## config.mk

```make
export PLATFORM = asap7
export DESIGN_NAME = uart_rx_frame_check
export DESIGN_NICKNAME = d
export VERILOG_FILES = /design/src/rtl/uart_rx_frame_check.sv
export SDC_FILE = /design/constraint.sdc
export NUM_CORES = 1
export LEC_CHECK = 0
export ABC_CLOCK_PERIOD_IN_PS = 580
export BUFFER_PORTS_ARGS = -buffer_cell BUFx2_ASAP7_75t_R
export CORE_ASPECT_RATIO = 0.6
export CORE_MARGIN = 1.2
export CORE_UTILIZATION = 52
export CORNER = WC
export CTS_CLUSTER_SIZE = 10
export DETAILED_ROUTE_END_ITERATION = 8
export PLACE_DENSITY_LB_ADDON = 0.2
export SLEW_MARGIN = 10
export SYNTH_ARGS = -nofsm -noshare
export SYNTH_HDL_FRONTEND = slang
export SYNTH_SLANG_ARGS = --single-unit
```

## constraint.sdc

```tcl
# times in ps, capacitances in fF
create_clock -name clk -period 580 [get_ports clk]
set_clock_uncertainty 15 [all_clocks]
set_input_delay 29 -clock clk [delete_from_list [all_inputs] [get_ports clk]]
set_output_delay 29 -clock clk [all_outputs]
set_load 10 [all_outputs]
```

## src/rtl/uart_rx_frame_check.sv

```systemverilog
// UART RX frame checker: LSB-first deserialiser with parity and 1/2 stop-bit checks; RX_ERR_CNT_EN adds saturating error counters.
// Latency: frame_valid pulses for one clk after the edge that accepts the last stop strobe.
// Backpressure: none; the sampler paces the frame via bit_strobe, and frame_start restarts at any time.
module uart_rx_frame_check #(
    parameter int MAX_WIDTH = 8,
    parameter int CNT_W     = 8
) (
    input  logic                 clk,
    input  logic                 rst_n,
    input  logic                 EN,
    input  logic [3:0]           cfg_width,
    input  logic                 Par_chk_en,
    input  logic [1:0]           Parity_Type,
    input  logic                 cfg_stop2,
    input  logic                 frame_start,
    input  logic                 bit_strobe,
    input  logic                 sampled_bit,
    output logic [MAX_WIDTH-1:0] P_Data,
    output logic                 frame_valid,
    output logic                 par_error,
    output logic                 stop_error,
    output logic                 busy,
    output logic [CNT_W-1:0]     par_err_cnt,
    output logic [CNT_W-1:0]     stop_err_cnt,
    input  logic                 cnt_clr
);
    localparam logic [3:0] MAXW = 4'(MAX_WIDTH);

    typedef enum logic [2:0] {IDLE, DATA, PARITY, STOP, DONE} state_t;

    state_t               state, state_nxt;
    logic [MAX_WIDTH-1:0] shift_reg, shift_nxt;
    logic [3:0]           bit_cnt, bit_cnt_nxt;
    logic [3:0]           width_lat, width_nxt, width_clamped;
    logic [1:0]           ptype_lat, ptype_nxt;
    logic                 par_en_lat, par_en_nxt;
    logic                 stop2_lat, stop2_nxt;
    logic                 stop_idx, stop_idx_nxt;
    logic                 par_acc, par_acc_nxt;
    logic                 par_pend, par_pend_nxt;
    logic                 stop_pend, stop_pend_nxt;
    logic                 par_exp;
    logic                 load_out;

    always_comb begin
        width_clamped = cfg_width;
        if (cfg_width < 4'd5)
            width_clamped = 4'd5;
        else if (cfg_width > MAXW)
            width_clamped = MAXW;
    end

    always_comb begin
        unique case (ptype_lat)
            2'b00:   par_exp = par_acc;
            2'b01:   par_exp = ~par_acc;
            2'b10:   par_exp = 1'b1;
            default: par_exp = 1'b0;
        endcase
    end

    always_comb begin
        state_nxt     = state;
        shift_nxt     = shift_reg;
        bit_cnt_nxt   = bit_cnt;
        width_nxt     = width_lat;
        ptype_nxt     = ptype_lat;
        par_en_nxt    = par_en_lat;
        stop2_nxt     = stop2_lat;
        stop_idx_nxt  = stop_idx;
        par_acc_nxt   = par_acc;
        par_pend_nxt  = par_pend;
        stop_pend_nxt = stop_pend;
        load_out      = 1'b0;
        if (!EN) begin
            state_nxt = IDLE;
        end else if (frame_start) begin
            // Restart wins over everything, including a same-cycle strobe.
            state_nxt     = DATA;
            width_nxt     = width_clamped;
            ptype_nxt     = Parity_Type;
            par_en_nxt    = Par_chk_en;
            stop2_nxt     = cfg_stop2;
            shift_nxt     = '0;
            bit_cnt_nxt   = '0;
            stop_idx_nxt  = 1'b0;
            par_acc_nxt   = 1'b0;
            par_pend_nxt  = 1'b0;
            stop_pend_nxt = 1'b0;
        end else begin
            unique case (state)
                DATA: if (bit_strobe) begin
                    for (int i = 0; i < MAX_WIDTH; i++)
                        if (bit_cnt == 4'(i))
                            shift_nxt[i] = sampled_bit;
                    bit_cnt_nxt = bit_cnt + 4'd1;
                    par_acc_nxt = par_acc ^ sampled_bit;
                    if (bit_cnt == width_lat - 4'd1)
                        state_nxt = par_en_lat ? PARITY : STOP;
                end
                PARITY: if (bit_strobe) begin
                    par_pend_nxt = par_exp ^ sampled_bit;
                    state_nxt    = STOP;
                end
                STOP: if (bit_strobe) begin
                    stop_pend_nxt = stop_pend | ~sampled_bit;
                    if (stop2_lat && !stop_idx) begin
                        stop_idx_nxt = 1'b1;
                    end else begin
                        state_nxt = DONE;
                        load_out  = 1'b1;
                    end
                end
                DONE:    state_nxt = IDLE;
                default: state_nxt = IDLE;
            endcase
        end
    end

    always_ff @(posedge clk or negedge rst_n) begin
        if (!rst_n) begin
            state      <= IDLE;
            shift_reg  <= '0;
            bit_cnt    <= '0;
            width_lat  <= 4'd5;
            ptype_lat  <= 2'b00;
            par_en_lat <= 1'b0;
            stop2_lat  <= 1'b0;
            stop_idx   <= 1'b0;
            par_acc    <= 1'b0;
            par_pend   <= 1'b0;
            stop_pend  <= 1'b0;
            P_Data     <= '0;
            par_error  <= 1'b0;
            stop_error <= 1'b0;
        end else begin
            state      <= state_nxt;
            shift_reg  <= shift_nxt;
            bit_cnt    <= bit_cnt_nxt;
            width_lat  <= width_nxt;
            ptype_lat  <= ptype_nxt;
            par_en_lat <= par_en_nxt;
            stop2_lat  <= stop2_nxt;
            stop_idx   <= stop_idx_nxt;
            par_acc    <= par_acc_nxt;
            par_pend   <= par_pend_nxt;
            stop_pend  <= stop_pend_nxt;
            // Results are registered on entry to DONE so they are stable during the pulse.
            if (load_out) begin
                P_Data     <= shift_reg;
                par_error  <= par_pend_nxt;
                stop_error <= stop_pend_nxt;
            end
        end
    end

    assign frame_valid = EN && (state == DONE);
    assign busy        = EN && ((state == DATA) || (state == PARITY) || (state == STOP));

`ifdef RX_ERR_CNT_EN
    logic [CNT_W-1:0] par_cnt_r, stop_cnt_r;

    always_ff @(posedge clk or negedge rst_n) begin
        if (!rst_n) begin
            par_cnt_r  <= '0;
            stop_cnt_r <= '0;
        end else if (cnt_clr) begin
            par_cnt_r  <= '0;
            stop_cnt_r <= '0;
        end else if (frame_valid) begin
            if (par_error && !(&par_cnt_r))
                par_cnt_r <= par_cnt_r + 1'b1;
            if (stop_error && !(&stop_cnt_r))
                stop_cnt_r <= stop_cnt_r + 1'b1;
        end
    end

    assign par_err_cnt  = par_cnt_r;
    assign stop_err_cnt = stop_cnt_r;
`else
    logic unused_cnt_clr;
    assign unused_cnt_clr = cnt_clr;
    assign par_err_cnt    = '0;
    assign stop_err_cnt   = '0;
`endif
endmodule

```

# ---- Word level (Yosys, flattened, before mapping)
# Cells that the tools add are included.
# Widths: inputs -> output; s select.
dict set report classes {
  add_sub_neg 2
  bitwise_logic 5
  n_eq_ne 19
  n_mux 46
  magnitude_cmp 2
  reduce_logical 32
}
# cell n
set ops {}
lappend ops {{$reduce_and 4->1} 9}
lappend ops {{$mux 1} 29}
lappend ops {{$mux 8} 3}
lappend ops {{$reduce_bool 2->1} 12}
lappend ops {{$mux 3} 7}
lappend ops {{$mux 4} 5}
lappend ops {{$ne 4x4->1 const B} 5}
lappend ops {{$eq 4x3->1 const B} 4}
lappend ops {{$pmux 3 s3} 1}
lappend ops {{$eq 4x2->1 const B} 2}
lappend ops {{$eq 3x2->1 const B} 2}
lappend ops {{$reduce_and 5->1} 1}
lappend ops {{$add 4x1->4 const B} 1}
lappend ops {{$eq 4x1->1 const B} 1}
lappend ops {{$eq 4x4->1} 1}
lappend ops {{$gt 4x4->1 const B} 1}
lappend ops {{$logic_not 4->1} 1}
lappend ops {{$lt 4x3->1 const B} 1}
lappend ops {{$sub 4x1->4 const B} 1}
lappend ops {{$eq 3x1->1 const B} 1}
lappend ops {{$eq 3x3->1 const B} 1}
lappend ops {{$logic_and 1x1->1} 3}
lappend ops {{$pmux 1 s3} 1}
lappend ops {{$reduce_and 3->1} 1}
lappend ops {{other kinds (9)} 12}
dict set report totals {
  wordCells 127
  inputBits 15
  output_inout_bits 28
  ff_bits 37
}

# ---- Longest topological paths before layout
# Gate-level depths: netlist (run 1).
dict set report depth {
  word_depth 7
  depth_mapped 8
  depth_no_buf 6
}

# ---- Least setup slack after synthesis (run 1)
# OpenSTA, ideal clock, no wires.
dict set report synth_timing {
  kind {register to register}
  from {register state[1]}
  to {register state[0]}
  synth_period_minus_slack_ps 449.9
  t_arrival_ps 424.3
  t_required_ps 554.4
  setup_slack_ps 130.1
  setup_ps 10.6
  path_buffers 2
  stages_incl_launch_ff 8
  path_cell_list {DFFASRHQNx1 > BUFx6f > OR4x1 > AO21x2 > OA211x2 > OR4x1 > OA211x2 > BUFx6f}
}
dict set report synth_via {
  elab_chain_len 4
  elab_cells_between_ends 12
  classes_between {eq/ne (8); mux (3); reduce/logical (1)}
}
# item line
set synth_lines {}
lappend synth_lines {{start, declared} 31} ;# state_t state, state_nxt;
lappend synth_lines {{start signal, assigned} 137} ;# state <= state_nxt;
lappend synth_lines {{$eq 3x2->1 or $eq 3x1->1 (tied branches)} 91} ;# unique case (state)
lappend synth_lines {{$pmux 3 s3} 91}
lappend synth_lines {{$mux 3} 77} ;# end else if (frame_start) begin
lappend synth_lines {{$mux 3} 75} ;# if (!EN) begin
# Parallel ways exist; a longest one is shown, timed or not.
# A chain may end at the register's enable or synchronous reset.

# ---- Final worst setup path (run 1)
dict set report layout_timing {
  from {register state[0]}
  to {register shift_reg[1]}
}
dict set report layout_via {
  elab_chain_len 3
}
# item line
set layout_lines {}
lappend layout_lines {{$eq 3x1->1} 91}
lappend layout_lines {{$reduce_bool 2->1 (no source line)} n/a}
lappend layout_lines {{$reduce_and 4->1 (no source line)} n/a}
lappend layout_lines {{end signal, assigned} 138} ;# shift_reg <= shift_nxt;
lappend layout_lines {{end, declared} 32} ;# logic [MAX_WIDTH-1:0] shift_reg, shift_nxt;
# Every way passes these cells.

==> results of run 1 <==
-- cells by family (layout without fill, tap and decap cells) --
family,Yosys count,count (layout),share of synthesized area
xor+xnor,9,9,0.0466
other cells,2,53,0.00282
simple gates,68,68,0.207
compound gates,52,52,0.175
buf+inv,56,76,0.117
flops,37,37,0.453
-- routing by layer --
metal	vias up	GRT usage
M7	-	0
M6	0	0
M5	0	0.0207
M4	28	0.0343
M3	163	0.117
M2	1151	0.163
M1	818	-
-- cells in the mapped netlist, drive strengths merged --
cell and n:
TIELO 1, BUF 29, NAND2 16, AOI21 2, AND4 5, NOR2 8
AND5 1, OA21 12, OR5 2, AND3 13, NOR3 3, OR2 1
TIEHI 1, AND2 11, AO32 5, DFFASRHQN 37, XOR2 2, OAI21 4
OR3 5, XNOR2 7, OAI22 1, OR4 3, AOI211 1, INV 27
OA211 7, AO21 20
-- through the flow --
stage | util | power, W | area (µm²) | setup WS [ps] | std cells
after floorplan | - | 0.000102 | 33.2 | 130 | 275
after global placement | 0.607 | 0.000106 | 34.0 | 105 | 315
after detailed placement | 0.607 | 0.000107 | 34.0 | 96.3 | 315
after CTS | 0.636 | 0.000138 | 35.6 | 87.9 | 336
after global routing | 0.637 | 0.000143 | 35.7 | 64.0 | 337
final | 0.637 | 0.000138 | 35.7 | 80.6 | 337
-- report_power, final --
part,switching [W],internal [W]
clock,0.0000182,0.0000127
combinational,0.0000332,0.0000194
sequential,0.00000524,0.0000486
total,0.0000567,0.0000807
-- worst max-delay path, cell delays in order (launching register included) --
cell	delay, ps
DFFASRHQNx1	142
INVx1	52
AND4x1	80
OA21x2	62
AND2x2	49
AND3x1	40
OR2x2	30
-- repair_timing --
action,in CTS,in global routing
hold buffers,14,1
resized for setup,0,0
hold endpoints to repair,20,1
setup buffers,0,0
-- final cells by class --
type                       instances  area share
multi-input combinational        129       0.371
inverter                          27      0.0339
sequential                        37       0.393
timing repair buffer              42      0.0857
tie                               53      0.0649
clock buffer                       7      0.0171
tap                               42      0.0343
-- worst paths after layout --
kind	cells after the start	slack [ps]	start	end
hold reg to reg	1	68	stop_pend$_DFF_PN0_	stop_pend$_DFF_PN0_
hold / removal	4	4	rst_n	width_lat[1]$_DFFE_PN0P_
setup / recovery	6	81	state[0]$_DFFE_PN0P_	shift_reg[1]$_DFFE_PN0P_
min in group clk	4	5	bit_strobe	stop_pend$_DFF_PN0_
max in group asynchronous	4	473	rst_n	stop2_lat$_DFFE_PN0P_
setup reg to reg	6	81	state[0]$_DFFE_PN0P_	shift_reg[1]$_DFFE_PN0P_
==> impl_metrics.tcl, run 1 <==
set metrics [dict create \
    core-area_um2 56.0 \
    die_h_um 8.38 \
    hold_viol_final 0 \
    vias_per_cell 6.41 \
    clk_pin_slew_ps 51 \
    grt_overflow 0 \
    rsz0062_at_grt "false" \
    initial_core_util 0.553 \
    max_freq_mhz 2000 \
    synth_area_um2 31.0 \
    status "completed" \
    fin_hold_ws_ps 4.24 \
    multi_input_area_um2 13.3 \
    leakage_nw 337 \
    area_growth_pct 15.2 \
    yosys-top-cells-area "DFFASRHQNx1 45%, AO21x1 5.4%, BUFx2 4.9%" \
    regArea_um2 14.0 \
    fin_crit_sh 0.861 \
    required_ps 614 \
    syn_inst 224 \
    cp_max_fo 10 \
    synth_warnings 1 \
    diodes 0 \
    slew_headroom 0.478 \
    arrival_ps 534 \
    drt_wl_total_um 549 \
    dieArea_um2 104 \
    tightest_slew_ps 167 \
    fillers 335 \
    detail_route.wl_per_cell_um 1.63 \
    io_buffers 25 \
    vias 2160 \
    place.gp.congestion 0.559 \
    synth_top_area_frac 0.453 \
    drv_cap 0 \
    grt_max_degree 26 \
    clock_latency_ps 77 \
    hold_class "input port to async pin" \
    layout_common_cells "48 x BUFx2, 37 x DFFASRHQNx1, 37 x TIEHIx1" \
    syn_area_per_cell_um2 0.138 \
    setup-violations-final 0 \
    dr_wl_m4_um 79 \
    final_antenna_net_count 0 \
    layout-drive-gt1-share 0.315 \
    grtUsageTotal 0.0675 \
    cts.htree.levels 2 \
    wl_m3_um 237 \
    cts_tree "built" \
    top_layer_used "M5" \
    grt_pass1_vias 1964 \
    synth_cell_types 30 \
    rows 21 \
    period_needed_ps 499 \
    cts_buffer_depth 2 \
    die_x_um 12.4 \
    crit_type "register to register" \
    start_kind "register" \
    power_density_nw_per_um2 3860 \
    cts_buffers 5 \
    grt_pass1_wl_um 898 \
    final_common_cell "BUFx2" \
    final_nets 310 \
    boundaryPins 43 \
    cts_sinks 37 \
    fin_tns_setup_ps 0 \
    drt-m2-wl_um 209 \
    dpl.hpwl_um 411 \
    cts-root-buf "BUFx2" \
    final-max-slew-violation-count 0 \
    synth_seq_cells 37 \
    critPathCaptureType "register" \
    vdd_ir_drop_max_v 0.00179 \
    drt_iter0_drc 69 \
    drc_errors 0 \
    synth_top_area_cell "DFFASRHQNx1" \
    drtPass1Iterations 4 \
    synth-seq-area-share 0.453 \
]
(Power assumes the default switching activity.)
==> run 2: changes to the inputs <==
Settings changed: GPL_ROUTABILITY_DRIVEN set to 0, MAX_ROUTING_LAYER set to M5.
==> run 2 against run 1 <==
  * Utilization increased by 0.13 points
  * Sequential cell count unchanged
  * Register-to-register slack improved by 4 ps
  * First-iteration DRC count decreased by 77%
  * Critical endpoint unchanged
  * Worst hold slack got worse by 0.82 ps
==> impl_metrics.tcl, run 2 (synthesized netlist as in run 1, its figures left out) <==
set metrics [dict create \
    vdd_ir_drop_max_v 0.00169 \
    drc_errors 0 \
    cts_buffer_depth 2 \
    slew_headroom 0.460 \
    grt_max_degree 26 \
    max_freq_mhz 2020 \
    min_path_cells 4 \
    multi_input_area_um2 13.3 \
    p_int_w 0.0000808 \
    r2r_slack_ps 85 \
    hold_viol_final 0 \
    final-max-slew-violation-count 0 \
    power_switching_w 0.0000569 \
    boundaryPins 43 \
    drtPass1Iterations 2 \
    final_antenna_net_count 0 \
    dr_wl_m4_um 65 \
    die_x_um 12.4 \
    final_nets 311 \
    grt_overflow 0 \
    tightest_slew_ps 173 \
    leakage_nw 338 \
    cts.htree.levels 2 \
    setup-violations-final 0 \
    cts_sinks 37 \
    fillers 340 \
    pwr-share-seq 0.391 \
    regArea_um2 14.0 \
    clk_pin_slew_ps 50 \
    switching_share 0.412 \
    clock_latency_ps 77 \
    postCtsSetupRepairBufs 0 \
    start_kind "register" \
    drt_wl_total_um 550 \
    min-delay-start "bit_strobe" \
    fin_crit_sh 0.854 \
    area_growth_pct 15.5 \
    layout-drive-gt1-share 0.318 \
    p_total_w 0.000138 \
    final_cells 338 \
    rsz0062_at_grt "false" \
    vias 2181 \
    rr_endpoint "shift_reg[1]$_DFFE_PN0P_" \
    required_ps 615 \
    cp_max_fo 10 \
    detail_route.wl_per_cell_um 1.63 \
    layout_common_cells "49 x BUFx2, 37 x DFFASRHQNx1, 37 x TIEHIx1" \
    grt_pass1_vias 1953 \
    power_density_nw_per_um2 3860 \
    io_buffers 25 \
    core-area_um2 56.0 \
    wl_m3_um 242 \
    initial_core_util 0.553 \
    critPathCaptureType "register" \
    crit_type "register to register" \
    die_h_um 8.38 \
    drt_iter0_drc 16 \
    cts_buffers 5 \
    dieArea_um2 104 \
    r2r_cells 6 \
    final_common_cell "BUFx2" \
    drv_cap 0 \
    worstHoldEndpoint "stop_pend$_DFF_PN0_" \
    cts-root-buf "BUFx2" \
    vias_per_cell 6.45 \
    clockPowerShare 0.225 \
    dpl.hpwl_um 406 \
    regToRegStartpoint "state[0]$_DFFE_PN0P_" \
    hold_class "input port to register" \
    dp.cells 315 \
    grt_pass1_wl_um 887 \
    combPwrFrac 0.384 \
    fin_util 0.639 \
    period_needed_ps 495 \
    grtUsageTotal 0.0867 \
    cts_tree "built" \
    fin_tns_setup_ps 0 \
    rows 21 \
    cts_resized 0 \
    top_layer_used "M5" \
    status "completed" \
    diodes 0 \
    arrival_ps 531 \
    drt-m2-wl_um 220 \
]
-- run 2: final cells by class --
| cell class | instances | share of cell area |
|---|---|---|
| well taps | 42 | 0.0342 |
| tie cells | 53 | 0.0648 |
| flip-flops and latches | 37 | 0.392 |
| clock buffers | 7 | 0.0171 |
| inverters | 27 | 0.0338 |
| repair buffers | 43 | 0.0876 |
| multi-input cells | 129 | 0.370 |
-- run 2: how the worst max path moves through the flow --
stage	from	end	slack [ps]	depth (start not counted)
floorplan	state[1]$_DFFE_PN0P_	state[0]$_DFFE_PN0P_	130	7
global placement	state[0]$_DFFE_PN0P_	shift_reg[2]$_DFFE_PN0P_	105	6
detailed placement	state[0]$_DFFE_PN0P_	shift_reg[2]$_DFFE_PN0P_	101	6
CTS	state[0]$_DFFE_PN0P_	shift_reg[1]$_DFFE_PN0P_	92	6
global route	state[0]$_DFFE_PN0P_	shift_reg[1]$_DFFE_PN0P_	70	6
finish	state[0]$_DFFE_PN0P_	shift_reg[1]$_DFFE_PN0P_	85	6
-- run 2: metal layers --
layer / vias to the layer above / GRT usage
M5: 0 / 0.0203
M3: 156 / 0.121
M7: - / -
M2: 1176 / 0.161
M4: 29 / 0.0262
M6: 0 / -
M1: 820 / -
-- run 2: what timing repair did --
action | CTS | global route
endpoints found under the setup margin | 0 | 0
hold buffers | 14 | 2
hold endpoints to repair | 20 | 2
-- run 2: power by group through the flow --
| stage | logic (W) | clock network [W] | registers, W |
|---|---|---|---|
| finish | 0.0000530 | 0.0000311 | 0.0000539 |
| global route | 0.0000552 | 0.0000331 | 0.0000544 |
| CTS | 0.0000527 | 0.0000312 | 0.0000539 |
| detailed placement | 0.0000514 | 0 | 0.0000552 |
| global placement | 0.0000512 | 0 | 0.0000552 |
| floorplan | 0.0000487 | 0 | 0.0000532 |
-- run 2: critical path, cell delays in order, from the launching register on --
cell	delay (ps)
DFFASRHQNx1	142
INVx1	49
AND4x1	79
OA21x2	62
AND2x2	50
AND3x1	40
OR2x2	30
-- run 2: stage by stage --
step	hold WS (ps)	area (µm²)	setup slack, ps
floorplan	-28.8	33.2	130
global placement	29.7	34.0	105
detailed placement	30.0	34.0	101
CTS	1.97	35.6	91.7
global route	0.625	35.8	69.9
finish	3.42	35.8	84.7
==> run 3: changes to the inputs <==
==> constraint.sdc (replaced) <==
# times in ps, capacitances in fF
create_clock -name clk -period 580 [get_ports clk]
set_clock_uncertainty 15 [all_clocks]
set_input_delay 116 -clock clk [delete_from_list [all_inputs] [get_ports clk]]
set_output_delay 116 -clock clk [all_outputs]
set_load 10 [all_outputs]
==> run 3 against run 2 <==
  * Critical path depth down 3
  * Fmax down 4.7%
  * Sequential power down 0.9%
  * Worst hold slack better by 38 ps
  * Clock power up 32%
  * Via count down 3.7%
  * Count of clock-buffer cells in the layout up 1
  * Cell count down 3.8%
  * Sequential share of layout area up 0.80 points
  * Global-route usage up 0.29 points
==> impl_metrics.tcl, run 3 (synthesized netlist as in run 1, its figures left out) <==
set metrics [dict create \
    tightest_slew_ps 174 \
    vdd_ir_drop_max_v 0.00217 \
    arrival_ps 389 \
    grt_pass1_wl_um 901 \
    layout-drive-gt1-share 0.286 \
    top_layer_used "M5" \
    vias_per_cell 6.46 \
    cts_resized 0 \
    slew_headroom 0.455 \
    final-max-slew-violation-count 0 \
    holdBufCountCts 0 \
    grtUsageTotal 0.0896 \
    cts_sinks 37 \
    diodes 0 \
    hold_class "input port to async pin" \
    grt_max_degree 26 \
    wl_m3_um 222 \
    max_freq_mhz 1920 \
    pwr-share-seq 0.364 \
    die_x_um 12.4 \
    drt_iter0_drc 59 \
    dr_wl_m4_um 60 \
    combPwrFrac 0.357 \
    postLayoutCellArea_um2 35.1 \
    cts_buffers 5 \
    p_int_w 0.0000889 \
    layout_common_cells "37 x DFFASRHQNx1, 37 x TIEHIx1, 34 x BUFx2" \
    multi_input_area_um2 13.3 \
    drtPass1Iterations 2 \
    cp_max_fo 10 \
    io_buffers 25 \
    hold_viol_final 0 \
    die_h_um 8.38 \
    fin_util 0.626 \
    cts.htree.levels 2 \
    drt_wl_total_um 542 \
    p_total_w 0.000147 \
    drc_errors 0 \
    rows 21 \
    fillers 330 \
    cts_buffer_depth 2 \
    start_kind "register" \
    rsz0062_at_grt "false" \
    area_growth_pct 13.2 \
    crit_type "register to output port" \
    dieArea_um2 104 \
    setup-violations-final 0 \
    leakage_nw 331 \
    power_switching_w 0.0000575 \
    switching_share 0.392 \
    drt-m2-wl_um 238 \
    clk_pin_slew_ps 55 \
    final_nets 297 \
    core-area_um2 56.0 \
    cts_tree "built" \
    fin_tns_setup_ps 0 \
    final_antenna_net_count 0 \
    grt_overflow 0 \
    fin_crit_sh 0.896 \
    clock_latency_ps 79 \
    postCtsSetupRepairBufs 0 \
    regArea_um2 14.0 \
    critPathCaptureType "output port" \
    power_density_nw_per_um2 4180 \
    grt_pass1_vias 1948 \
    vias 2101 \
    required_ps 449 \
    period_needed_ps 520 \
    initial_core_util 0.553 \
    detail_route.wl_per_cell_um 1.67 \
    place_area_um2 34.1 \
    boundaryPins 43 \
    drv_cap 0 \
    dpl.hpwl_um 404 \
    cts-root-buf "BUFx2" \
    r2r_cells 6 \
    status "completed" \
    clockPowerShare 0.279 \
]
run 3: cell count changes in the layout (fill, tap and decap cells not counted), sizes merged:
| cell | change |
|---|---|
| BUF | -13 |
run 3: per-stage QoR:
stage	instances	setup WS, ps	hold WS, ps
floorplan	275	113	58.2
global placement	317	92.4	65.5
detailed placement	317	89.1	67.2
CTS	325	62.8	42.3
global route	325	41.1	37.3
finish	325	60.2	41.4
run 3: layout make-up:
| class | instances | share of cell area |
|---|---|---|
| inverter | 27 | 0.0345 |
| multi-input combinational | 129 | 0.378 |
| tie | 53 | 0.0661 |
| sequential | 37 | 0.400 |
| clock buffer | 8 | 0.0262 |
| tap | 42 | 0.0349 |
| timing repair buffer | 29 | 0.0603 |
run 3: worst max-delay path: stages, from the launching register on:
cell and delay, ps:
DFFASRHQNx1 144, INVx1 48, OA211x2 59, BUFx2 56
run 3: per-layer routing:
layer | track usage | vias up
M7 | - | -
M6 | - | 0
M5 | 0.0203 | 0
M4 | 0.0247 | 29
M3 | 0.119 | 142
M2 | 0.176 | 1137
M1 | - | 793
run 3: worst paths after layout:
kind / slack, ps / to / from
worst max-delay path: 60 / busy / state[1]$_DFFE_PN0P_
worst min-delay path: 41 / ptype_lat[1]$_DFFE_PN0P_ / rst_n
worst max register to register: 107 / shift_reg[1]$_DFFE_PN0P_ / state[0]$_DFFE_PN0P_
worst min register to register: 65 / stop_pend$_DFF_PN0_ / stop_pend$_DFF_PN0_
max in group asynchronous: 362 / state[2]$_DFFE_PN0P_ / rst_n
min in group clk: 44 / ptype_lat[1]$_DFFE_PN0P_ / Parity_Type[1]
run 3: power by group through the flow:
stage                     Sequential (W)  Combinational (W)  Clock (W)
after floorplan                0.0000532          0.0000487          0
after global placement         0.0000547          0.0000520          0
after detailed placement       0.0000547          0.0000523          0
after CTS                      0.0000534          0.0000524  0.0000414
after global routing           0.0000539          0.0000548  0.0000434
final                          0.0000534          0.0000524  0.0000409
